**src/rtl/conv_pkg.sv**
```systemverilog
// conv_pkg: shared types, FSM state encoding and output clamp for the 3x3 frame scheduler
//   state_t : IDLE, FETCH, EXEC, WRITE, DONE
//   pixel_t : 8-bit unsigned pixel
//   win_t   : 9-bit signed window tap (pixel zero-extended)
//   acc_t   : 17-bit signed engine result
//   sat_u8  : clamps an acc_t into 0..255
package conv_pkg;

    typedef enum logic [2:0] {IDLE, FETCH, EXEC, WRITE, DONE} state_t;

    typedef logic [7:0]         pixel_t;
    typedef logic signed [8:0]  win_t;
    typedef logic signed [16:0] acc_t;

    function automatic pixel_t sat_u8(acc_t a);
        return a < 17'sd0 ? 8'd0 : a > 17'sd255 ? 8'hff : a[7:0];
    endfunction

endpackage

```
**src/rtl/conv3x3_frame_scheduler_if.sv**
```systemverilog
// conv3x3_frame_scheduler_if: bundles the source-read, engine and destination-write signals
//   src_rd_en / src_rd_addr / src_rd_data : source frame buffer read port (data one cycle after enable)
//   win / conv_out                        : 3x3 window to the engine and its 17-bit result
//   dst_wr_en / dst_wr_addr / dst_wr_data / dst_wr_ready : destination write with ready handshake
//   master : scheduler side, slave : buffers + engine side
interface conv3x3_frame_scheduler_if
    import conv_pkg::*;
#(
    parameter int ADDR_W = 12
);

    logic              src_rd_en;
    logic [ADDR_W-1:0] src_rd_addr;
    pixel_t            src_rd_data;

    win_t              win [0:2][0:2];
    acc_t              conv_out;

    logic              dst_wr_en;
    logic [ADDR_W-1:0] dst_wr_addr;
    pixel_t            dst_wr_data;
    logic              dst_wr_ready;

    modport master (
        output src_rd_en, src_rd_addr, win, dst_wr_en, dst_wr_addr, dst_wr_data,
        input  src_rd_data, conv_out, dst_wr_ready
    );

    modport slave (
        input  src_rd_en, src_rd_addr, win, dst_wr_en, dst_wr_addr, dst_wr_data,
        output src_rd_data, conv_out, dst_wr_ready
    );

endinterface

```
**src/rtl/conv3x3_tap_gen.sv**
```systemverilog
// conv3x3_tap_gen: maps output pixel (x, y) and tap index k to the source address and an in-frame flag
//   i_x, i_y    : output pixel coordinates
//   i_k         : tap index 0..8, row = k/3, col = k%3, offset (-1..+1) from (x, y)
//   o_addr      : row-major source address of the tap (meaningful only when o_in_range)
//   o_in_range  : tap lies inside the frame and k is a valid tap index
module conv3x3_tap_gen #(
    parameter int IMG_W  = 64,
    parameter int IMG_H  = 64,
    parameter int ADDR_W = $clog2(IMG_W * IMG_H),
    parameter int XW     = $clog2(IMG_W),
    parameter int YW     = $clog2(IMG_H)
) (
    input  logic [XW-1:0]     i_x,
    input  logic [YW-1:0]     i_y,
    input  logic [3:0]        i_k,
    output logic [ADDR_W-1:0] o_addr,
    output logic              o_in_range
);

    int w_tx;
    int w_ty;

    always_comb begin
        w_ty       = int'(i_y) + int'(i_k) / 3 - 1;
        w_tx       = int'(i_x) + int'(i_k) % 3 - 1;
        o_in_range = i_k < 4'd9 && w_tx >= 0 && w_tx < IMG_W && w_ty >= 0 && w_ty < IMG_H;
        o_addr     = ADDR_W'(w_ty * IMG_W + w_tx);
    end

endmodule

```
**src/rtl/conv3x3_frame_scheduler.sv**
```systemverilog
// conv3x3_frame_scheduler: walks a WxH frame, gathers zero-padded 3x3 windows for the conv engine,
// clamps each result to 0..255 and writes it to the destination buffer.
//   clk, rst : clock and synchronous active-high reset
//   start    : one-cycle pulse, accepted only in IDLE
//   busy     : high from the cycle after an accepted start through the DONE cycle
//   done     : one-cycle pulse after the last pixel write is accepted
//   bus      : master side of conv3x3_frame_scheduler_if (source read, window/result, destination write)
module conv3x3_frame_scheduler
    import conv_pkg::*;
#(
    parameter int IMG_W    = 64,
    parameter int IMG_H    = 64,
    parameter int CONV_LAT = 1,
    parameter int ADDR_W   = $clog2(IMG_W * IMG_H)
) (
    input  logic clk,
    input  logic rst,
    input  logic start,
    output logic busy,
    output logic done,
    conv3x3_frame_scheduler_if.master bus
);

    localparam int XW = $clog2(IMG_W);
    localparam int YW = $clog2(IMG_H);
    localparam int LW = $clog2(CONV_LAT + 1);

    state_t            r_state;
    logic [XW-1:0]     r_x;
    logic [YW-1:0]     r_y;
    logic [3:0]        r_c;
    logic [LW-1:0]     r_e;
    logic              r_busy;
    logic              r_done;
    logic              r_rd_en;
    logic              r_rd_q;
    logic [ADDR_W-1:0] r_rd_addr;
    logic              r_wr_en;
    logic [ADDR_W-1:0] r_wr_addr;
    pixel_t            r_wr_data;
    win_t              r_win [0:8];

    logic [XW-1:0]     w_nx;
    logic [YW-1:0]     w_ny;
    logic [XW-1:0]     w_tx;
    logic [YW-1:0]     w_ty;
    logic [3:0]        w_k;
    logic              w_last;
    logic              w_in_range;
    logic [ADDR_W-1:0] w_addr;

    // The read strobe is registered, so the tap generator looks one cycle ahead:
    // tap 0 of the next pixel while leaving IDLE/WRITE, tap c+1 while in FETCH cycle c.
    always_comb begin
        w_last = r_x == XW'(IMG_W - 1) && r_y == YW'(IMG_H - 1);
        w_nx   = r_x == XW'(IMG_W - 1) ? '0 : r_x + 1'b1;
        w_ny   = r_x == XW'(IMG_W - 1) ? r_y + 1'b1 : r_y;
        w_tx   = r_state == FETCH ? r_x : r_state == WRITE ? w_nx : '0;
        w_ty   = r_state == FETCH ? r_y : r_state == WRITE ? w_ny : '0;
        w_k    = r_state == FETCH ? r_c + 4'd1 : 4'd0;
    end

    conv3x3_tap_gen #(
        .IMG_W  (IMG_W),
        .IMG_H  (IMG_H),
        .ADDR_W (ADDR_W),
        .XW     (XW),
        .YW     (YW)
    ) u_tap_gen (
        .i_x        (w_tx),
        .i_y        (w_ty),
        .i_k        (w_k),
        .o_addr     (w_addr),
        .o_in_range (w_in_range)
    );

    always_ff @(posedge clk) begin
        if (rst) begin
            r_state   <= IDLE;
            r_x       <= '0;
            r_y       <= '0;
            r_c       <= '0;
            r_e       <= '0;
            r_busy    <= 1'b0;
            r_done    <= 1'b0;
            r_rd_en   <= 1'b0;
            r_rd_q    <= 1'b0;
            r_rd_addr <= '0;
            r_wr_en   <= 1'b0;
            r_wr_addr <= '0;
            r_wr_data <= '0;
            for (int i = 0; i < 9; i++) r_win[i] <= '0;
        end else begin
            // r_rd_q remembers whether the tap issued last cycle was really read or padded
            r_rd_q <= r_rd_en;
            case (r_state)
                IDLE: begin
                    if (start) begin
                        r_state <= FETCH;
                        r_x     <= '0;
                        r_y     <= '0;
                        r_c     <= '0;
                        r_busy  <= 1'b1;
                        r_rd_en <= w_in_range;
                        if (w_in_range) r_rd_addr <= w_addr;
                    end
                end
                FETCH: begin
                    if (r_c != 4'd0) r_win[r_c - 4'd1] <= r_rd_q ? {1'b0, bus.src_rd_data} : '0;
                    r_rd_en <= w_in_range;
                    if (w_in_range) r_rd_addr <= w_addr;
                    r_c <= r_c + 4'd1;
                    if (r_c == 4'd9) begin
                        r_state <= EXEC;
                        r_e     <= '0;
                    end
                end
                EXEC: begin
                    r_e <= r_e + 1'b1;
                    if (r_e == LW'(CONV_LAT)) begin
                        r_state   <= WRITE;
                        r_wr_en   <= 1'b1;
                        r_wr_addr <= ADDR_W'(int'(r_y) * IMG_W + int'(r_x));
                        r_wr_data <= sat_u8(bus.conv_out);
                    end
                end
                WRITE: begin
                    if (bus.dst_wr_ready) begin
                        r_wr_en <= 1'b0;
                        if (w_last) begin
                            r_state <= DONE;
                            r_done  <= 1'b1;
                        end else begin
                            r_state <= FETCH;
                            r_x     <= w_nx;
                            r_y     <= w_ny;
                            r_c     <= '0;
                            r_rd_en <= w_in_range;
                            if (w_in_range) r_rd_addr <= w_addr;
                        end
                    end
                end
                DONE: begin
                    r_state <= IDLE;
                    r_done  <= 1'b0;
                    r_busy  <= 1'b0;
                end
                default: r_state <= IDLE;
            endcase
        end
    end

    assign busy            = r_busy;
    assign done            = r_done;
    assign bus.src_rd_en   = r_rd_en;
    assign bus.src_rd_addr = r_rd_addr;
    assign bus.dst_wr_en   = r_wr_en;
    assign bus.dst_wr_addr = r_wr_addr;
    assign bus.dst_wr_data = r_wr_data;

    for (genvar r = 0; r < 3; r++) begin : g_r
        for (genvar c = 0; c < 3; c++) begin : g_c
            assign bus.win[r][c] = r_win[3 * r + c];
        end
    end

endmodule

```
**src/flat_wrapper.sv**
```systemverilog
// flat-port wrapper written by rule: the top's interface ports become plain ports
module conv3x3_frame_scheduler_flat import conv_pkg::*;
#(
    parameter int IMG_W    = 64,
    parameter int IMG_H    = 64,
    parameter int CONV_LAT = 1,
    parameter int ADDR_W   = $clog2(IMG_W * IMG_H)
)
  (clk, rst, start, busy, done, bus_src_rd_en, bus_src_rd_addr, bus_win, bus_dst_wr_en, bus_dst_wr_addr, bus_dst_wr_data, bus_src_rd_data, bus_conv_out, bus_dst_wr_ready);
  conv3x3_frame_scheduler_if #(.ADDR_W(ADDR_W)) bus_i ();
  input  logic clk;
  input  logic rst;
  input  logic start;
  output logic busy;
  output logic done;
  output wire logic [$bits(bus_i.src_rd_en)-1:0] bus_src_rd_en;
  output wire logic [$bits(bus_i.src_rd_addr)-1:0] bus_src_rd_addr;
  output wire logic [$bits(bus_i.win)-1:0] bus_win;
  output wire logic [$bits(bus_i.dst_wr_en)-1:0] bus_dst_wr_en;
  output wire logic [$bits(bus_i.dst_wr_addr)-1:0] bus_dst_wr_addr;
  output wire logic [$bits(bus_i.dst_wr_data)-1:0] bus_dst_wr_data;
  input wire logic [$bits(bus_i.src_rd_data)-1:0] bus_src_rd_data;
  input wire logic [$bits(bus_i.conv_out)-1:0] bus_conv_out;
  input wire logic [$bits(bus_i.dst_wr_ready)-1:0] bus_dst_wr_ready;
  assign bus_src_rd_en = bus_i.src_rd_en;
  assign bus_src_rd_addr = bus_i.src_rd_addr;
  assign bus_win = {>>{bus_i.win}};
  assign bus_dst_wr_en = bus_i.dst_wr_en;
  assign bus_dst_wr_addr = bus_i.dst_wr_addr;
  assign bus_dst_wr_data = bus_i.dst_wr_data;
  assign bus_i.src_rd_data = bus_src_rd_data;
  assign bus_i.conv_out = bus_conv_out;
  assign bus_i.dst_wr_ready = bus_dst_wr_ready;
  conv3x3_frame_scheduler #(.IMG_W(IMG_W), .IMG_H(IMG_H), .CONV_LAT(CONV_LAT), .ADDR_W(ADDR_W)) u_core (.clk(clk), .rst(rst), .start(start), .busy(busy), .done(done), .bus(bus_i));
endmodule
```
**config.mk**
```make
export PLATFORM = ihp-sg13g2
export DESIGN_NAME = conv3x3_frame_scheduler_flat
export DESIGN_NICKNAME = d
export VERILOG_FILES = /design/src/rtl/conv_pkg.sv /design/src/rtl/conv3x3_frame_scheduler_if.sv /design/src/rtl/conv3x3_tap_gen.sv /design/src/rtl/conv3x3_frame_scheduler.sv /design/src/flat_wrapper.sv
export SDC_FILE = /design/constraint.sdc
export NUM_CORES = 1
export LEC_CHECK = 0
export BUFFER_PORTS_ARGS = -buffer_cell sg13g2_buf_2
export CAP_MARGIN = 40
export CORE_MARGIN = 20
export CORE_UTILIZATION = 45
export DETAILED_ROUTE_END_ITERATION = 10
export PLACE_DENSITY = 0.68
export SKIP_LAST_GASP = 1
export SLEW_MARGIN = 5
export SYNTH_ARGS = -nofsm -noshare
export SYNTH_HDL_FRONTEND = slang
export SYNTH_SLANG_ARGS = --single-unit
```
**constraint.sdc**
```tcl
create_clock -name clk -period 5.4 [get_ports clk]
set_clock_uncertainty 0.15 [all_clocks]
set_input_delay 0.54 -clock clk [delete_from_list [all_inputs] [get_ports clk]]
set_output_delay 0.54 -clock clk [all_outputs]
set_load 0.03 [all_outputs]
```
* After elaboration in Yosys (flattened, before gate mapping)
Memory sizes are Yosys's and may differ from the RTL's.
Index checks and enable logic that the tools add are counted.
** Word-level totals
- Bits of input ports :: 29
- Output and inout port bits :: 117
- Memory bits (writable) :: 72
- Bits in registers :: 57
- Memories :: 1
- Logic and storage cells :: 124
** Operators by class
- Reduce and logical (&&, ||, !) cells :: 22
- Divide/modulo/power cells :: 2
- $lt $le $gt $ge :: 7
- $add $sub $neg :: 11
- Multiplexer cells :: 55
- Eq/ne operators :: 13
** Memory list
- u_core.r_win :: words 9, width 8, rd ports 9, clocked after Yosys merged registers in 0, write ports 9, RTL line conv3x3_frame_scheduler.sv:41 : win_t r_win [0:8];
** Operator list (number)
- $mux W6 :: 11
- $add A7 B32 Y32 :: 2
- $ge A32 B1 Y1 const B :: 2
- $lt A32 B8 Y1 const B :: 2
- $sub A32 B2 Y32 const B :: 2
- $mux W12 :: 4
- $pmux W12 S3 :: 1
- $div A5 B3 Y32 const B :: 1
- $mod A5 B3 Y32 const B :: 1
- $mux W8 :: 4
- $pmux W6 S2 :: 2
- $mux W4 :: 5
- $gt A17 B9 Y1 const B :: 1
- $lt A17 B1 Y1 const B :: 1
- $mux W1 :: 16
- $mux W3 :: 5
- $add A12 B12 Y12 :: 1
- $add A12 B6 Y12 :: 1
- $add A6 B1 Y6 const B :: 2
- $eq A6 B6 Y1 const B :: 2
- $pmux W3 S4 :: 1
- $pmux W4 S3 :: 1
- $reduce_and A4 Y1 :: 3
- $reduce_bool A2 Y1 :: 5
- 19 further kinds :: 34

* Depth between registers and ports, before layout
Gate-level depths: netlist of run 1.
- Depth after elaboration :: 15
- Mapped depth :: 15

* Modules after synthesis
A second synthesis of run 1 with hierarchy kept.
** Second synthesis, totals
- Cells, all modules :: 813
- Area, all modules :: 13217.6 um^2
** By module, submodules not included
- conv3x3_frame_scheduler :: cells an instance 663, instances 1, area an instance 11466.9 um^2
- conv3x3_tap_gen :: cells an instance 150, instances 1, area an instance 1750.7 um^2

* Worst setup path after synthesis of run 1
Ideal clock, no wire load.
- Path type :: reg2reg
- From :: register u_core.r_x[5]
- To :: register u_core.r_rd_addr[10] (netlist: u_core.bus.src_rd_addr[10])
- Path buffers :: 4
- Setup time :: 0.125 ns
- Cell stages (with the launch flop) :: 15
- Arrival :: 1.640 ns
- Required time :: 5.125 ns
- Path slack :: 3.486 ns
- Cells stage by stage :: dfrbpq_1 buf_16 and4_2 and2_2 buf_8 and4_2 nand2_2 xnor2_1 nand2b_1 nand3_1 nand4_1 buf_8 buf_16 a21o_1 a21oi_2
** On the way
- Cells in the longest elaborated chain, start to end :: 15
** Ends and longest elaborated chain
- start: declaration :: RTL line conv3x3_frame_scheduler.sv:29 : logic [XW-1:0] r_x;
- start signal: assignment :: RTL line conv3x3_frame_scheduler.sv:135 : r_x <= w_nx;
- $add A6 B1 Y6 / $eq A6 B6 Y1 (equally long branches) :: RTL line conv3x3_frame_scheduler.sv:56, conv3x3_frame_scheduler.sv:55, conv3x3_frame_scheduler.sv:57
- $mux W6 :: RTL line conv3x3_frame_scheduler.sv:56 : w_nx = r_x == XW'(IMG_W - 1) ? '0 : r_x + 1'b1;
- $mux W6 (2 in series) :: RTL line conv3x3_frame_scheduler.sv:58 : w_tx = r_state == FETCH ? r_x : r_state == WRITE ? w_nx : '0;
- $add A7 B32 Y32 :: RTL line conv3x3_tap_gen.sv:25 : w_tx = int'(i_x) + int'(i_k) % 3 - 1;
- $sub A32 B2 Y32 :: RTL line conv3x3_tap_gen.sv:25
- $ge A32 B1 Y1 :: RTL line conv3x3_tap_gen.sv:26 : o_in_range = i_k < 4'd9 && w_tx >= 0 && w_tx < IMG_W && w_ty >= 0 && w_ty < IMG_H;
- $logic_and A1 B1 Y1 (4 in series) :: RTL line conv3x3_tap_gen.sv:26
- $mux W12 :: RTL line conv3x3_frame_scheduler.sv:105, conv3x3_frame_scheduler.sv:111, conv3x3_frame_scheduler.sv:139
- $mux W12 :: RTL line conv3x3_frame_scheduler.sv:130 : if (w_last) begin
- $mux W12 :: RTL line conv3x3_frame_scheduler.sv:128 : if (bus.dst_wr_ready) begin
- $pmux W12 S3 :: RTL line conv3x3_frame_scheduler.sv:96 : case (r_state)
- end signal: assignment :: RTL line conv3x3_frame_scheduler.sv:105 : if (w_in_range) r_rd_addr <= w_addr;
- end signal: assignment :: RTL line conv3x3_frame_scheduler.sv:111 : if (w_in_range) r_rd_addr <= w_addr;
- end signal: assignment :: RTL line conv3x3_frame_scheduler.sv:139 : if (w_in_range) r_rd_addr <= w_addr;
- end: declaration :: RTL line conv3x3_frame_scheduler.sv:37 : logic [ADDR_W-1:0] r_rd_addr;
Several ways; a longest one is shown, not always the timed one. The select of a mux whose other input is x is not followed.
A chain may end at the register's enable or synchronous reset.

* Final worst setup path of run 1
- From :: register u_core.r_c[0]
- To :: register u_core.r_rd_addr[6] (netlist: u_core.bus.src_rd_addr[6])
** On the way
- Cells in the longest elaborated chain, start to end :: 14
** Ends and longest elaborated chain
- start: declaration :: RTL line conv3x3_frame_scheduler.sv:31 : logic [3:0] r_c;
- start signal: assignment :: RTL line conv3x3_frame_scheduler.sv:112 : r_c <= r_c + 4'd1;
- $add A4 B1 Y4 * :: RTL line conv3x3_frame_scheduler.sv:60 : w_k = r_state == FETCH ? r_c + 4'd1 : 4'd0;
- $mux W4 * :: RTL line conv3x3_frame_scheduler.sv:60
- $mod A5 B3 Y32 :: RTL line conv3x3_tap_gen.sv:25
- $add A7 B32 Y32 :: RTL line conv3x3_tap_gen.sv:25
- $sub A32 B2 Y32 :: RTL line conv3x3_tap_gen.sv:25
- $ge A32 B1 Y1 :: RTL line conv3x3_tap_gen.sv:26
- $logic_and A1 B1 Y1 (4 in series) :: RTL line conv3x3_tap_gen.sv:26
- $mux W12 * :: RTL line conv3x3_frame_scheduler.sv:105, conv3x3_frame_scheduler.sv:111, conv3x3_frame_scheduler.sv:139
- $mux W12 :: RTL line conv3x3_frame_scheduler.sv:130
- $mux W12 :: RTL line conv3x3_frame_scheduler.sv:128
- $pmux W12 S3 * :: RTL line conv3x3_frame_scheduler.sv:96
Every way passes the cells marked *; elsewhere a longest branch is shown, timed or not. The select of a mux whose other input is x is not followed.

==> qor.log, run 1 <==
INFO  power_and_ir_drop netSwitchingFraction=15.34%
INFO  placed_design  gp_routability_congestion=0.5366
INFO  power_and_ir_drop leakage=0.8278µW
INFO  floorplan      fp.dieArea=0.04379mm²
INFO  critical_path  startpoint_type=flop
INFO  final_layout   final.fill_count=1580
INFO  sta            setup_tns=0ns
INFO  global_route   overflow=0
INFO  yosys          ys_top_cells_by_area=sg13g2_dfrbpq_1 49%, sg13g2_o21ai_1 7.5%, sg13g2_nand3b_1 7.4%
INFO  sta            final-setup-viol-count=0
INFO  clock_network  clockBufferDepth=3
INFO  global_route   grt_first_pass_wirelength=42150µm
INFO  drt            metal4_length=499µm
INFO  power_and_ir_drop comb_power_share=2.9%
INFO  sta            hold_violations=0
INFO  critical_path  worst_path_dominant_cell_family=simple AND/OR/NAND/NOR gates
INFO  floorplan      std_cell_rows=44
INFO  power_and_ir_drop power_per_cell_area=160.5mW/mm²
INFO  drt            wl_metal3=12050µm
INFO  final_layout   fraction_of_final_layout_cells_with_drive_strength_greater_than_1=20.90%
INFO  final_layout   post-route-cell-area=0.01621mm²
INFO  clock_network  clkTransAtPathRegs=0.02ns
INFO  global_route   maximum_number_of_pins_on_one_net_before_global_route_repair=17
INFO  yosys          synth_sequential_area_ratio=49.02%
INFO  sta            slew_headroom=82.91%
INFO  critical_path  cp.buffers_inverters=4
INFO  yosys          netlist_area=0.01289mm²
INFO  final_layout   antennaDiodeCount=0
INFO  outcome        run_status=finished, violations left
INFO  drt            routedLengthmetal2=14350µm
INFO  drt            drt-pass1-iter-count=4
INFO  clock_network  cts.root.buffer_cell=sg13g2_buf_8
INFO  global_route   overall_global_routing_resource_usage=8.247%
INFO  critical_path  critPathMostFrequentCell=sg13g2_buf_1
INFO  placed_design  buffer_ports.inserted=136
INFO  drt            initialDrtViolationCount=284
INFO  clock_network  cts_inserted_buffers=49
INFO  power_and_ir_drop clock_power_share=47.2%
INFO  sta            worst_slew_pin_slew=0.4284ns
INFO  floorplan      die_wd=209.3µm
INFO  clock_network  postCtsHoldBufs=0
INFO  sta            slew_viol_final=0
INFO  global_route   first_global_vias=6267
INFO  placed_design  hpwlAfterDp=20850µm
INFO  floorplan      die-height=209.3µm
INFO  yosys          synth.lib_cells_used.distinct=43
INFO  critical_path  timing.critical_path.required=5.49ns
INFO  drt            via_count=6053
INFO  drt            drt-total-wl=26900µm
INFO  power_and_ir_drop p_int=2202µW
INFO  hold_path      worst_hold_path_type=flop to flop
INFO  yosys          synth_flop_cell=sg13g2_dfrbpq_1
INFO  critical_path  sort_of_element_at_the_end_of_the_critical_path=flop
INFO  sta            drv_fanout=1
INFO  critical_path  standard_cell_with_the_maximum_stage_delay_on_the_critical_path=sg13g2_a221oi_1
INFO  floorplan      floorplan.io_pins=146
INFO  power_and_ir_drop peakVddDrop=0.004949V
INFO  drt            routed_wire_length_per_instance=24.77µm
INFO  drt            detail_route.vias_per_cell=5.574
INFO  critical_path  timing.critical_path.slowest_cell_delay=0.30ns
INFO  clock_network  worst_skew_pair.late_latency=0.37ns
INFO  floorplan      initial_core_util=45.88%
INFO  sta            rsz0062_at_grt=false
INFO  sta            maximum_frequency_from_static_timing_analysis=389.4MHz
INFO  placed_design  place_area=0.01470mm²
INFO  clock_network  tritoncts_clock_tree=built
INFO  power_and_ir_drop total_switching_power=399.3µW
INFO  final_layout   nNetsFinal=1116
INFO  drt            drt_drc_violations_left=0
INFO  final_layout   area_grow_syn2layout=25.74%
INFO  power_and_ir_drop p_seq_share=49.9%
INFO  clock_network  cts-resized-gates=0
INFO  critical_path  path_class=flop to flop
INFO  sta            layout_min_cycle_time=2.568ns
INFO  run            maxCapViolations=0
INFO  yosys          synthesis.area_per_instance=16.72µm²
INFO  global_route   antenna_found_initial=0
INFO  critical_path  worstPathMaxFanout=8
INFO  yosys          syn_inst=771
INFO  yosys          library_cell_occupying_the_most_area_in_the_post_synthesis_netlist=sg13g2_dfrbpq_1
INFO  critical_path  arrival=2.66ns
INFO  outcome        failing_checks=fanout limit
INFO  sta            final_min_period_over_clock_period=47.56%
INFO  yosys          ys_warn_count=1
INFO  critical_path  path_cells=buf_1 > buf_1 > xor2_1 > a221oi_1 > nand2b_2 > nand4_1 > nor4_2 > nor2_2 > nand4_1 > buf_1 > buf_1 > nor2b_2 > nor3_2
INFO  clock_network  cts_setup_buffers=0
INFO  floorplan      well_tap_count=0
INFO  clock_network  cts_htree_levels=5
INFO  drt            drt.antenna.violating_nets=0
INFO  floorplan      design.core.area=0.02810mm²
INFO  yosys          ys_ff_latch=129
INFO  yosys          yosysTopAreaCellShare=49.02%
INFO  clock_network  clkSinkCount=129
==> layout make-up <==
type	count	area, µm²	area share (%)
clock buffers	49	1504	9.278
clock inverters	1	5.443	0.03358
inverters	14	79.83	0.4924
multi-input cells	541	5501	33.93
flip-flops and latches	129	6320	38.98
tie cells	138	1002	6.178
repair buffers	214	1800	11.10
==> power by group through the flow <==
stage	logic, µW	registers, µW	clock network [µW]
CTS	73.9	1300	1240
finish	75.7	1300	1230
global route	84.2	1300	1290
floorplan	59.9	1310	0
global placement	73.7	1310	0
detailed placement	73.6	1310	0
==> placed cells by master, fill, tap and decap left out, drive strengths merged, types with 11 or more instances in the layout <==
| cell | instances |
|---|---|
| o21ai | 106 |
| buf | 263 |
| nor3 | 33 |
| a21oi | 54 |
| nor2b | 15 |
| xnor2 | 11 |
| nand3 | 26 |
| nor2 | 57 |
| nand3b | 75 |
| nand2b | 18 |
| xor2 | 13 |
| nand2 | 64 |
| tiehi | 129 |
| inv | 15 |
| dfrbpq | 129 |
==> cells in the mapped netlist, drive strengths merged (6+ instances only) <==
master,n
a21oi,54
a22oi,8
and2,7
and3,9
and4,7
buf,85
dfrbpq,129
inv,14
nand2,64
nand2b,18
nand3,26
nand3b,75
nand4,10
nor2,57
nor2b,15
nor3,33
nor4,7
o21ai,106
or2,6
xnor2,11
xor2,13
==> logic make-up after synthesis <==
group                  Yosys count  share of synthesized area (%)
XOR/XNOR                        24                          2.702
flip-flops                     129                          49.02
other                            2                         0.1126
AO/OA/AOI/OAI                  174                          12.80
AND/OR/NAND/NOR                339                          26.60
multiplexers                     4                         0.5629
buffers and inverters           99                          8.205
==> worst min-delay path: cells and delay by family, from the launching register on <==
kind	cells	cell delay, ns
AO/OA/AOI/OAI	1	0.04
flip-flops	1	0.17
AND/OR/NAND/NOR	1	0.04
==> flip-flops by register name, summed over array words and instances (netlist names) <==
signal and flops:
u_core.r_win 72, u_core.bus.src_rd_addr 12, u_core.r_c 4, u_core.done 1
u_core.bus.src_rd_en 1, u_core.bus.dst_wr_addr 12, u_core.bus.dst_wr_en 1, u_core.r_state 3
u_core.bus.dst_wr_data 8, u_core.r_rd_q 1, u_core.r_y 6, u_core.r_x 6
u_core.busy 1, u_core.r_e 1
==> metal layers <==
| metal | part of all wire (%) | GRT usage [%] |
|---|---|---|
| Metal5 | 0 | 0 |
| Metal4 | 1.9 | 0.1410 |
| Metal3 | 45 | 13.40 |
| Metal2 | 53 | 20.21 |
==> metrics by stage <==
stage	hold WS [ns]	utilization, %	std cells	setup slack (ns)	total power [µW]
after floorplan	0.1529	-	907	3.486	1369
after global placement	0.1311	52.32	1036	2.911	1383
after detailed placement	0.1360	52.32	1036	2.843	1382
after CTS	0.1442	57.69	1086	2.831	2615
after global routing	0.1587	57.69	1086	2.570	2677
final	0.1395	57.69	1086	2.832	2602
==> path summary, 6_finish.rpt <==
path / startpoint / end / slack [ns] / depth (start not counted)
setup / recovery: u_core.r_c[0]$_SDFFE_PP0P_ / u_core.bus.src_rd_addr[6]$_SDFFE_PP0P_ / 2.83 / 13
hold / removal: u_core.r_win[8][0]$_SDFFCE_PN0P_ / u_core.r_win[8][0]$_SDFFCE_PN0P_ / 0.14 / 2
setup reg to reg: u_core.r_c[0]$_SDFFE_PP0P_ / u_core.bus.src_rd_addr[6]$_SDFFE_PP0P_ / 2.83 / 13
hold reg to reg: u_core.r_win[8][0]$_SDFFCE_PN0P_ / u_core.r_win[8][0]$_SDFFCE_PN0P_ / 0.14 / 2
Note: power is estimated with default switching activity, not from simulation.
==> run 2, diff against run 1 <==
--- a/config.mk
+++ b/config.mk
@@ -10,7 +10,7 @@
 export CORE_MARGIN = 20
 export CORE_UTILIZATION = 45
 export DETAILED_ROUTE_END_ITERATION = 10
-export PLACE_DENSITY = 0.68
+export PLACE_DENSITY = 0.7
 export SKIP_LAST_GASP = 1
 export SLEW_MARGIN = 5
 export SYNTH_ARGS = -nofsm -noshare
==> constraint.sdc (replaced) <==
create_clock -name clk -period 2.3 [get_ports clk]
set_clock_uncertainty 0.15 [all_clocks]
set_input_delay 0.23 -clock clk [delete_from_list [all_inputs] [get_ports clk]]
set_output_delay 0.23 -clock clk [all_outputs]
set_load 0.03 [all_outputs]
==> run 2 against run 1 <==
The run still ends with fanout limit unresolved; power grew 140%; clock power rose by 130%; first-iteration DRC count is 18% lower; global-route usage rose by 0.23 points; critical path type unchanged; via count is 3.9% higher; setup slack lost 2.6 ns; register-to-register slack worse by 2.6 ns; sequential cell count unchanged; non-clock buffer count is 44 higher; die area stayed put; largest power group unchanged; utilization is 2.1 points higher; wire length up 2.9%.
==> qor.log, run 2 (synthesis results as in run 1) <==
INFO  clock_network  cts.root.buffer_cell=sg13g2_buf_8
INFO  sta            rsz0062_at_grt=false
INFO  drt            drt-pass1-iter-count=4
INFO  drt            wl_metal3=12150µm
INFO  critical_path  path_class=flop to flop
INFO  floorplan      die-height=209.3µm
INFO  critical_path  sort_of_element_at_the_end_of_the_critical_path=flop
INFO  clock_network  cts_htree_levels=5
INFO  critical_path  arrival=2.17ns
INFO  run            maxCapViolations=0
INFO  sta            layout_min_cycle_time=2.077ns
INFO  floorplan      die_wd=209.3µm
INFO  drt            initialDrtViolationCount=233
INFO  floorplan      well_tap_count=0
INFO  power_and_ir_drop peakVddDrop=0.004403V
INFO  outcome        failing_checks=fanout limit
INFO  final_layout   area_grow_syn2layout=30.21%
INFO  critical_path  worstPathMaxFanout=8
INFO  final_layout   antennaDiodeCount=0
INFO  final_layout   largest_reg_flops=72
INFO  clock_network  worst_skew_pair.late_latency=0.37ns
INFO  final_layout   fraction_of_final_layout_cells_with_drive_strength_greater_than_1=20.88%
INFO  sta            maximum_frequency_from_static_timing_analysis=481.4MHz
INFO  clock_network  cts_inserted_buffers=49
INFO  floorplan      std_cell_rows=44
INFO  final_layout   utilization=59.74%
INFO  drt            drt_drc_violations_left=0
INFO  outcome        run_status=finished, violations left
INFO  global_route   maximum_number_of_pins_on_one_net_before_global_route_repair=17
INFO  power_and_ir_drop power_per_cell_area=365.1mW/mm²
INFO  sta            final_min_period_over_clock_period=90.31%
INFO  critical_path  reg2reg_slack=0.22ns
INFO  drt            routedLengthmetal2=15140µm
INFO  global_route   overall_global_routing_resource_usage=8.477%
INFO  placed_design  gp_routability_congestion=0.5439
INFO  final_layout   nNetsFinal=1160
INFO  sta            hold_violations=0
INFO  sta            worst_slew_pin_slew=0.4161ns
INFO  sta            slew_headroom=83.40%
INFO  sta            drv_fanout=1
INFO  clock_network  tritoncts_clock_tree=built
INFO  drt            drt.antenna.violating_nets=0
INFO  global_route   overflow=0
INFO  drt            detail_route.vias_per_cell=5.565
INFO  floorplan      floorplan.io_pins=146
INFO  sta            slew_viol_final=0
INFO  power_and_ir_drop leakage=0.8157µW
INFO  sta            final-setup-viol-count=0
INFO  floorplan      initial_core_util=45.88%
INFO  clock_network  clkTransAtPathRegs=0.02ns
INFO  drt            drt-total-wl=27680µm
INFO  floorplan      design.core.area=0.02810mm²
INFO  clock_network  clockBufferDepth=3
INFO  global_route   antenna_found_initial=0
INFO  global_route   first_global_vias=6510
INFO  sta            setup_tns=0ns
INFO  critical_path  startpoint_type=flop
INFO  global_route   grt_first_pass_wirelength=43440µm
INFO  final_layout   most_common_library_cell_in_the_layout_ignoring_fill_and_taps=sg13g2_buf_2
INFO  drt            routed_wire_length_per_instance=24.50µm
INFO  placed_design  buffer_ports.inserted=136
INFO  final_layout   layout.cells.most_common_list=144 x sg13g2_buf_2, 129 x sg13g2_dfrbpq_1, 129 x sg13g2_tiehi, 106 x sg13g2_o21ai_1, 87 x sg13g2_buf_1
INFO  hold_path      worst_hold_path_type=input port to flop
INFO  clock_network  clkSinkCount=129
INFO  final_layout   registers.top_by_ff_count=u_core.r_win
INFO  drt            via_count=6289
INFO  placed_design  hpwlAfterDp=21070µm
INFO  floorplan      fp.dieArea=0.04379mm²
INFO  drt            metal4_length=399µm
INFO  critical_path  timing.critical_path.required=2.39ns
-- run 2: cell types whose count changed in the layout (fill, tap and decap cells not counted) --
cell                  change
sg13g2_buf_4              +1
sg13g2_dlygate4sd3_1     +26
sg13g2_buf_2              +8
sg13g2_buf_1              +9
-- run 2: path summary, 6_finish.rpt --
kind,from,to,cells past startpoint
hold reg to reg,u_core.r_win[8][2]$_SDFFCE_PN0P_,u_core.r_win[8][2]$_SDFFCE_PN0P_,2
setup / recovery,u_core.r_c[1]$_SDFFE_PP0P_,u_core.bus.src_rd_addr[11]$_SDFFE_PP0P_,12
hold / removal,rst,u_core.r_win[7][3]$_SDFFCE_PN0P_,4
setup reg to reg,u_core.r_c[1]$_SDFFE_PP0P_,u_core.bus.src_rd_addr[11]$_SDFFE_PP0P_,12
-- run 2: metrics by stage --
step	area, µm²	cells	setup WS, ns	hold slack (ns)	total power (µW)
2_1_floorplan	13880	907	0.3855	0.1529	3214
3_3_place_gp	14820	1050	0.1696	0.1309	3247
3_5_place_dp	14820	1050	0.1380	0.1353	3248
4_1_cts	16750	1126	0.1304	0.07377	6167
5_1_grt	16790	1130	0.01547	0.1094	6312
6_report	16790	1130	0.2229	0.1008	6129
-- run 2: layout make-up --
cell class / instances / area [µm²]
Inverter: 14 / 79.83
Timing Repair Buffer: 258 / 2377
Fill cell: 1494 / 11310
Sequential cell: 129 / 6320
Clock inverter: 1 / 5.443
Multi-Input combinational cell: 541 / 5501
Clock buffer: 49 / 1504
Tie cell: 138 / 1002
-- run 2: layer usage --
layer,up-vias,part of all wire [%],track usage [%]
Metal1,3344,-,-
Metal2,2851,55,21.52
Metal3,94,44,13.32
Metal4,0,1.4,0
Metal5,-,0,0
-- run 2: what timing repair did --
| item | 4_1_cts | 5_1_grt |
|---|---|---|
| hold buffers | 26 | 0 |
| endpoints found under the hold margin | 19 | 0 |
| gates resized for setup | 0 | 4 |
| setup buffers | 0 | 4 |
| endpoints found under the setup margin | 0 | 12 |
-- run 2: critical path: stages, from the launching register on --
cell	delay, ns
sg13g2_dfrbpq_1	0.20
sg13g2_buf_2	0.12
sg13g2_or2_1	0.14
sg13g2_mux2_1	0.12
sg13g2_a22oi_1	0.23
sg13g2_or4_1	0.21
sg13g2_a21oi_1	0.12
sg13g2_nor2_2	0.07
sg13g2_nand4_1	0.13
sg13g2_buf_2	0.14
sg13g2_buf_2	0.13
sg13g2_nand2b_1	0.11
sg13g2_a21oi_2	0.07
-- run 2: power by group --
part	switching, µW	internal [µW]
combinational	117	84.2
sequential	3.51	3050
clock	818	2060
==> run 3, diff against run 2 <==
--- a/config.mk
+++ b/config.mk
@@ -5,12 +5,11 @@
 export SDC_FILE = /design/constraint.sdc
 export NUM_CORES = 1
 export LEC_CHECK = 0
-export BUFFER_PORTS_ARGS = -buffer_cell sg13g2_buf_2
 export CAP_MARGIN = 40
 export CORE_MARGIN = 20
 export CORE_UTILIZATION = 45
 export DETAILED_ROUTE_END_ITERATION = 10
-export PLACE_DENSITY = 0.7
+export DONT_BUFFER_PORTS = 1
 export SKIP_LAST_GASP = 1
 export SLEW_MARGIN = 5
 export SYNTH_ARGS = -nofsm -noshare
==> run 3 against run 2 <==
The flow still finishes with violations (fanout limit); clock power about the same; sequential power is essentially flat; wire length rose by 3.8%; sequential cell count unchanged; cell count down 5.2%; critical endpoint is now u_core.bus.src_rd_addr[4]$_SDFFE_PP0P_; highest routed layer unchanged.
==> qor.log, run 3 (synthesis results as in run 1) <==
INFO  clock_network  cts.root.buffer_cell=sg13g2_buf_8
INFO  critical_path  standard_cell_with_the_maximum_stage_delay_on_the_critical_path=sg13g2_dfrbpq_1
INFO  global_route   first_global_vias=6189
INFO  critical_path  arrival=2.26ns
INFO  clock_network  clkTransAtPathRegs=0.02ns
INFO  placed_design  buffer_ports.inserted=0
INFO  drt            via_count=6187
INFO  critical_path  startpoint_type=flop
INFO  global_route   overall_global_routing_resource_usage=8.616%
INFO  critical_path  timing.critical_path.required=2.39ns
INFO  drt            drt.antenna.violating_nets=0
INFO  drt            initialDrtViolationCount=230
INFO  critical_path  sort_of_element_at_the_end_of_the_critical_path=flop
INFO  floorplan      design.core.area=0.02810mm²
INFO  critical_path  worst_path_dominant_cell_family=simple AND/OR/NAND/NOR gates
INFO  critical_path  path_class=flop to flop
INFO  sta            slew_headroom=81.92%
INFO  sta            layout_min_cycle_time=2.167ns
INFO  floorplan      die-height=209.3µm
INFO  sta            drv_fanout=1
INFO  clock_network  clkSinkCount=129
INFO  sta            hold_violations=0
INFO  global_route   overflow=0
INFO  power_and_ir_drop p_int=5171µW
INFO  placed_design  place_area=0.01341mm²
INFO  placed_design  hpwlAfterDp=19640µm
INFO  critical_path  path_cells=buf_1 > xor2_1 > nand2_1 > a22oi_1 > nand4_1 > buf_2 > nor4_2 > nor2_2 > nand4_1 > buf_4 > buf_1 > nor2b_1 > nor3_2
INFO  drt            metal4_length=611µm
INFO  critical_path  timing.critical_path.slowest_cell_delay=0.20ns
INFO  run            maxCapViolations=0
INFO  power_and_ir_drop comb_power_share=2.6%
INFO  hold_path      worst_hold_path_type=input port to flop
INFO  floorplan      fp.dieArea=0.04379mm²
INFO  outcome        failing_checks=fanout limit
INFO  drt            drt-total-wl=28750µm
INFO  power_and_ir_drop power_per_cell_area=359.8mW/mm²
INFO  final_layout   post-route-cell-area=0.01695mm²
INFO  global_route   maximum_number_of_pins_on_one_net_before_global_route_repair=107
INFO  critical_path  worstPathMaxFanout=8
INFO  power_and_ir_drop clock_power_share=47.3%
INFO  drt            routed_wire_length_per_instance=26.84µm
INFO  sta            maximum_frequency_from_static_timing_analysis=461.4MHz
INFO  clock_network  worst_skew_pair.late_latency=0.37ns
INFO  drt            detail_route.vias_per_cell=5.777
INFO  sta            slew_viol_final=0
INFO  power_and_ir_drop netSwitchingFraction=15.19%
INFO  power_and_ir_drop total_switching_power=926.5µW
INFO  power_and_ir_drop leakage=0.8123µW
INFO  sta            setup_tns=0ns
INFO  floorplan      well_tap_count=0
INFO  drt            routedLengthmetal2=15490µm
INFO  final_layout   final.fill_count=1468
INFO  power_and_ir_drop p_seq_share=50.1%
INFO  outcome        run_status=finished, violations left
INFO  clock_network  cts_inserted_buffers=49
INFO  clock_network  clockBufferDepth=3
INFO  floorplan      std_cell_rows=44
INFO  final_layout   area_grow_syn2layout=31.44%
INFO  final_layout   registers.top_by_ff_count=u_core.r_win
INFO  placed_design  placed_cells=891
INFO  drt            drt-pass1-iter-count=4
INFO  drt            wl_metal3=12650µm
INFO  placed_design  gp_routability_congestion=0.5279
INFO  final_layout   post_layout_nonfiller_instances=1071
INFO  sta            worst_slew_pin_slew=0.4534ns
INFO  final_layout   fraction_of_final_layout_cells_with_drive_strength_greater_than_1=9.617%
INFO  critical_path  cp.buffers_inverters=4
INFO  floorplan      die_wd=209.3µm
INFO  drt            drt_drc_violations_left=0
INFO  final_layout   layout.cells.most_common_list=129 x sg13g2_tiehi, 128 x sg13g2_dfrbpq_1, 115 x sg13g2_dlygate4sd3_1, 106 x sg13g2_o21ai_1, 75 x sg13g2_nand3b_1
INFO  final_layout   nNetsFinal=1101
INFO  floorplan      initial_core_util=45.88%
INFO  global_route   grt_first_pass_wirelength=43640µm
INFO  clock_network  cts_htree_levels=5
INFO  sta            final-setup-viol-count=0
INFO  final_layout   largest_reg_flops=72
INFO  sta            rsz0062_at_grt=true
INFO  floorplan      floorplan.io_pins=146
INFO  final_layout   most_common_library_cell_in_the_layout_ignoring_fill_and_taps=sg13g2_tiehi
INFO  clock_network  tritoncts_clock_tree=built
INFO  sta            final_min_period_over_clock_period=94.24%
INFO  power_and_ir_drop peakVddDrop=0.01857V
INFO  final_layout   antennaDiodeCount=0
INFO  global_route   antenna_found_initial=0
run 3: repair_timing:
item | in CTS | in global routing
hold endpoints to repair | 129 | 0
hold buffers | 115 | 0
setup endpoints to repair | 0 | 31
setup buffers | 0 | 11
resized for setup | 0 | 4
run 3: final timing paths:
check,from,slack (ns),cells after the start,end
setup / recovery,u_core.r_c[1]$_SDFFE_PP0P_,0.13,13,u_core.bus.src_rd_addr[4]$_SDFFE_PP0P_
hold / removal,rst,0.02,3,u_core.r_win[4][5]$_SDFFCE_PN0P_
setup reg to reg,u_core.r_c[1]$_SDFFE_PP0P_,0.13,13,u_core.bus.src_rd_addr[4]$_SDFFE_PP0P_
hold reg to reg,u_core.r_x[3]$_SDFFE_PP0P_,0.22,2,u_core.r_x[3]$_SDFFE_PP0P_
run 3: power groups by stage:
stage	clock network, µW	logic (µW)	registers (µW)
finish	2890	160	3050
floorplan	0	141	3070
detailed placement	0	126	3080
global placement	0	126	3080
global route	3030	175	3050
CTS	2910	150	3050
run 3: final cells by class:
cell class / count / area, µm² / share of cell area, %
sequential: 129 / 6321 / 37.30
multi-input combinational: 541 / 5507 / 32.49
timing repair buffer: 199 / 2527 / 14.91
clock buffer: 49 / 1504 / 8.876
tie: 138 / 1002 / 5.910
inverter: 14 / 79.83 / 0.4711
clock inverter: 1 / 5.443 / 0.03212
run 3: metrics by stage:
step                total power [µW]  hold slack (ns)  util, %  setup slack (ns)
finish                          6098          0.02164    60.30            0.1326
global route                    6253          0.03938    60.30          -0.01859
detailed placement              3201           0.1635    47.71           0.04207
CTS                             6115          0.02604    59.76         0.0001088
global placement                3202           0.1647    47.71            0.1441
floorplan                       3214           0.1529        -            0.3855
run 3: routing by layer:
| layer | vias up | part of all wire [%] | track usage [%] |
|---|---|---|---|
| Metal2 | 2859 | 54 | 21.63 |
| Metal3 | 103 | 44 | 13.69 |
| Metal4 | 0 | 2.1 | 0.04030 |
| Metal1 | 3225 | - | - |
| Metal5 | - | 0 | 0 |
run 3: tightest hold or removal path, stage by stage:
cell	delay [ns]
sg13g2_nor2_1	0.06
sg13g2_nand4_1	0.11
sg13g2_o21ai_1	0.08
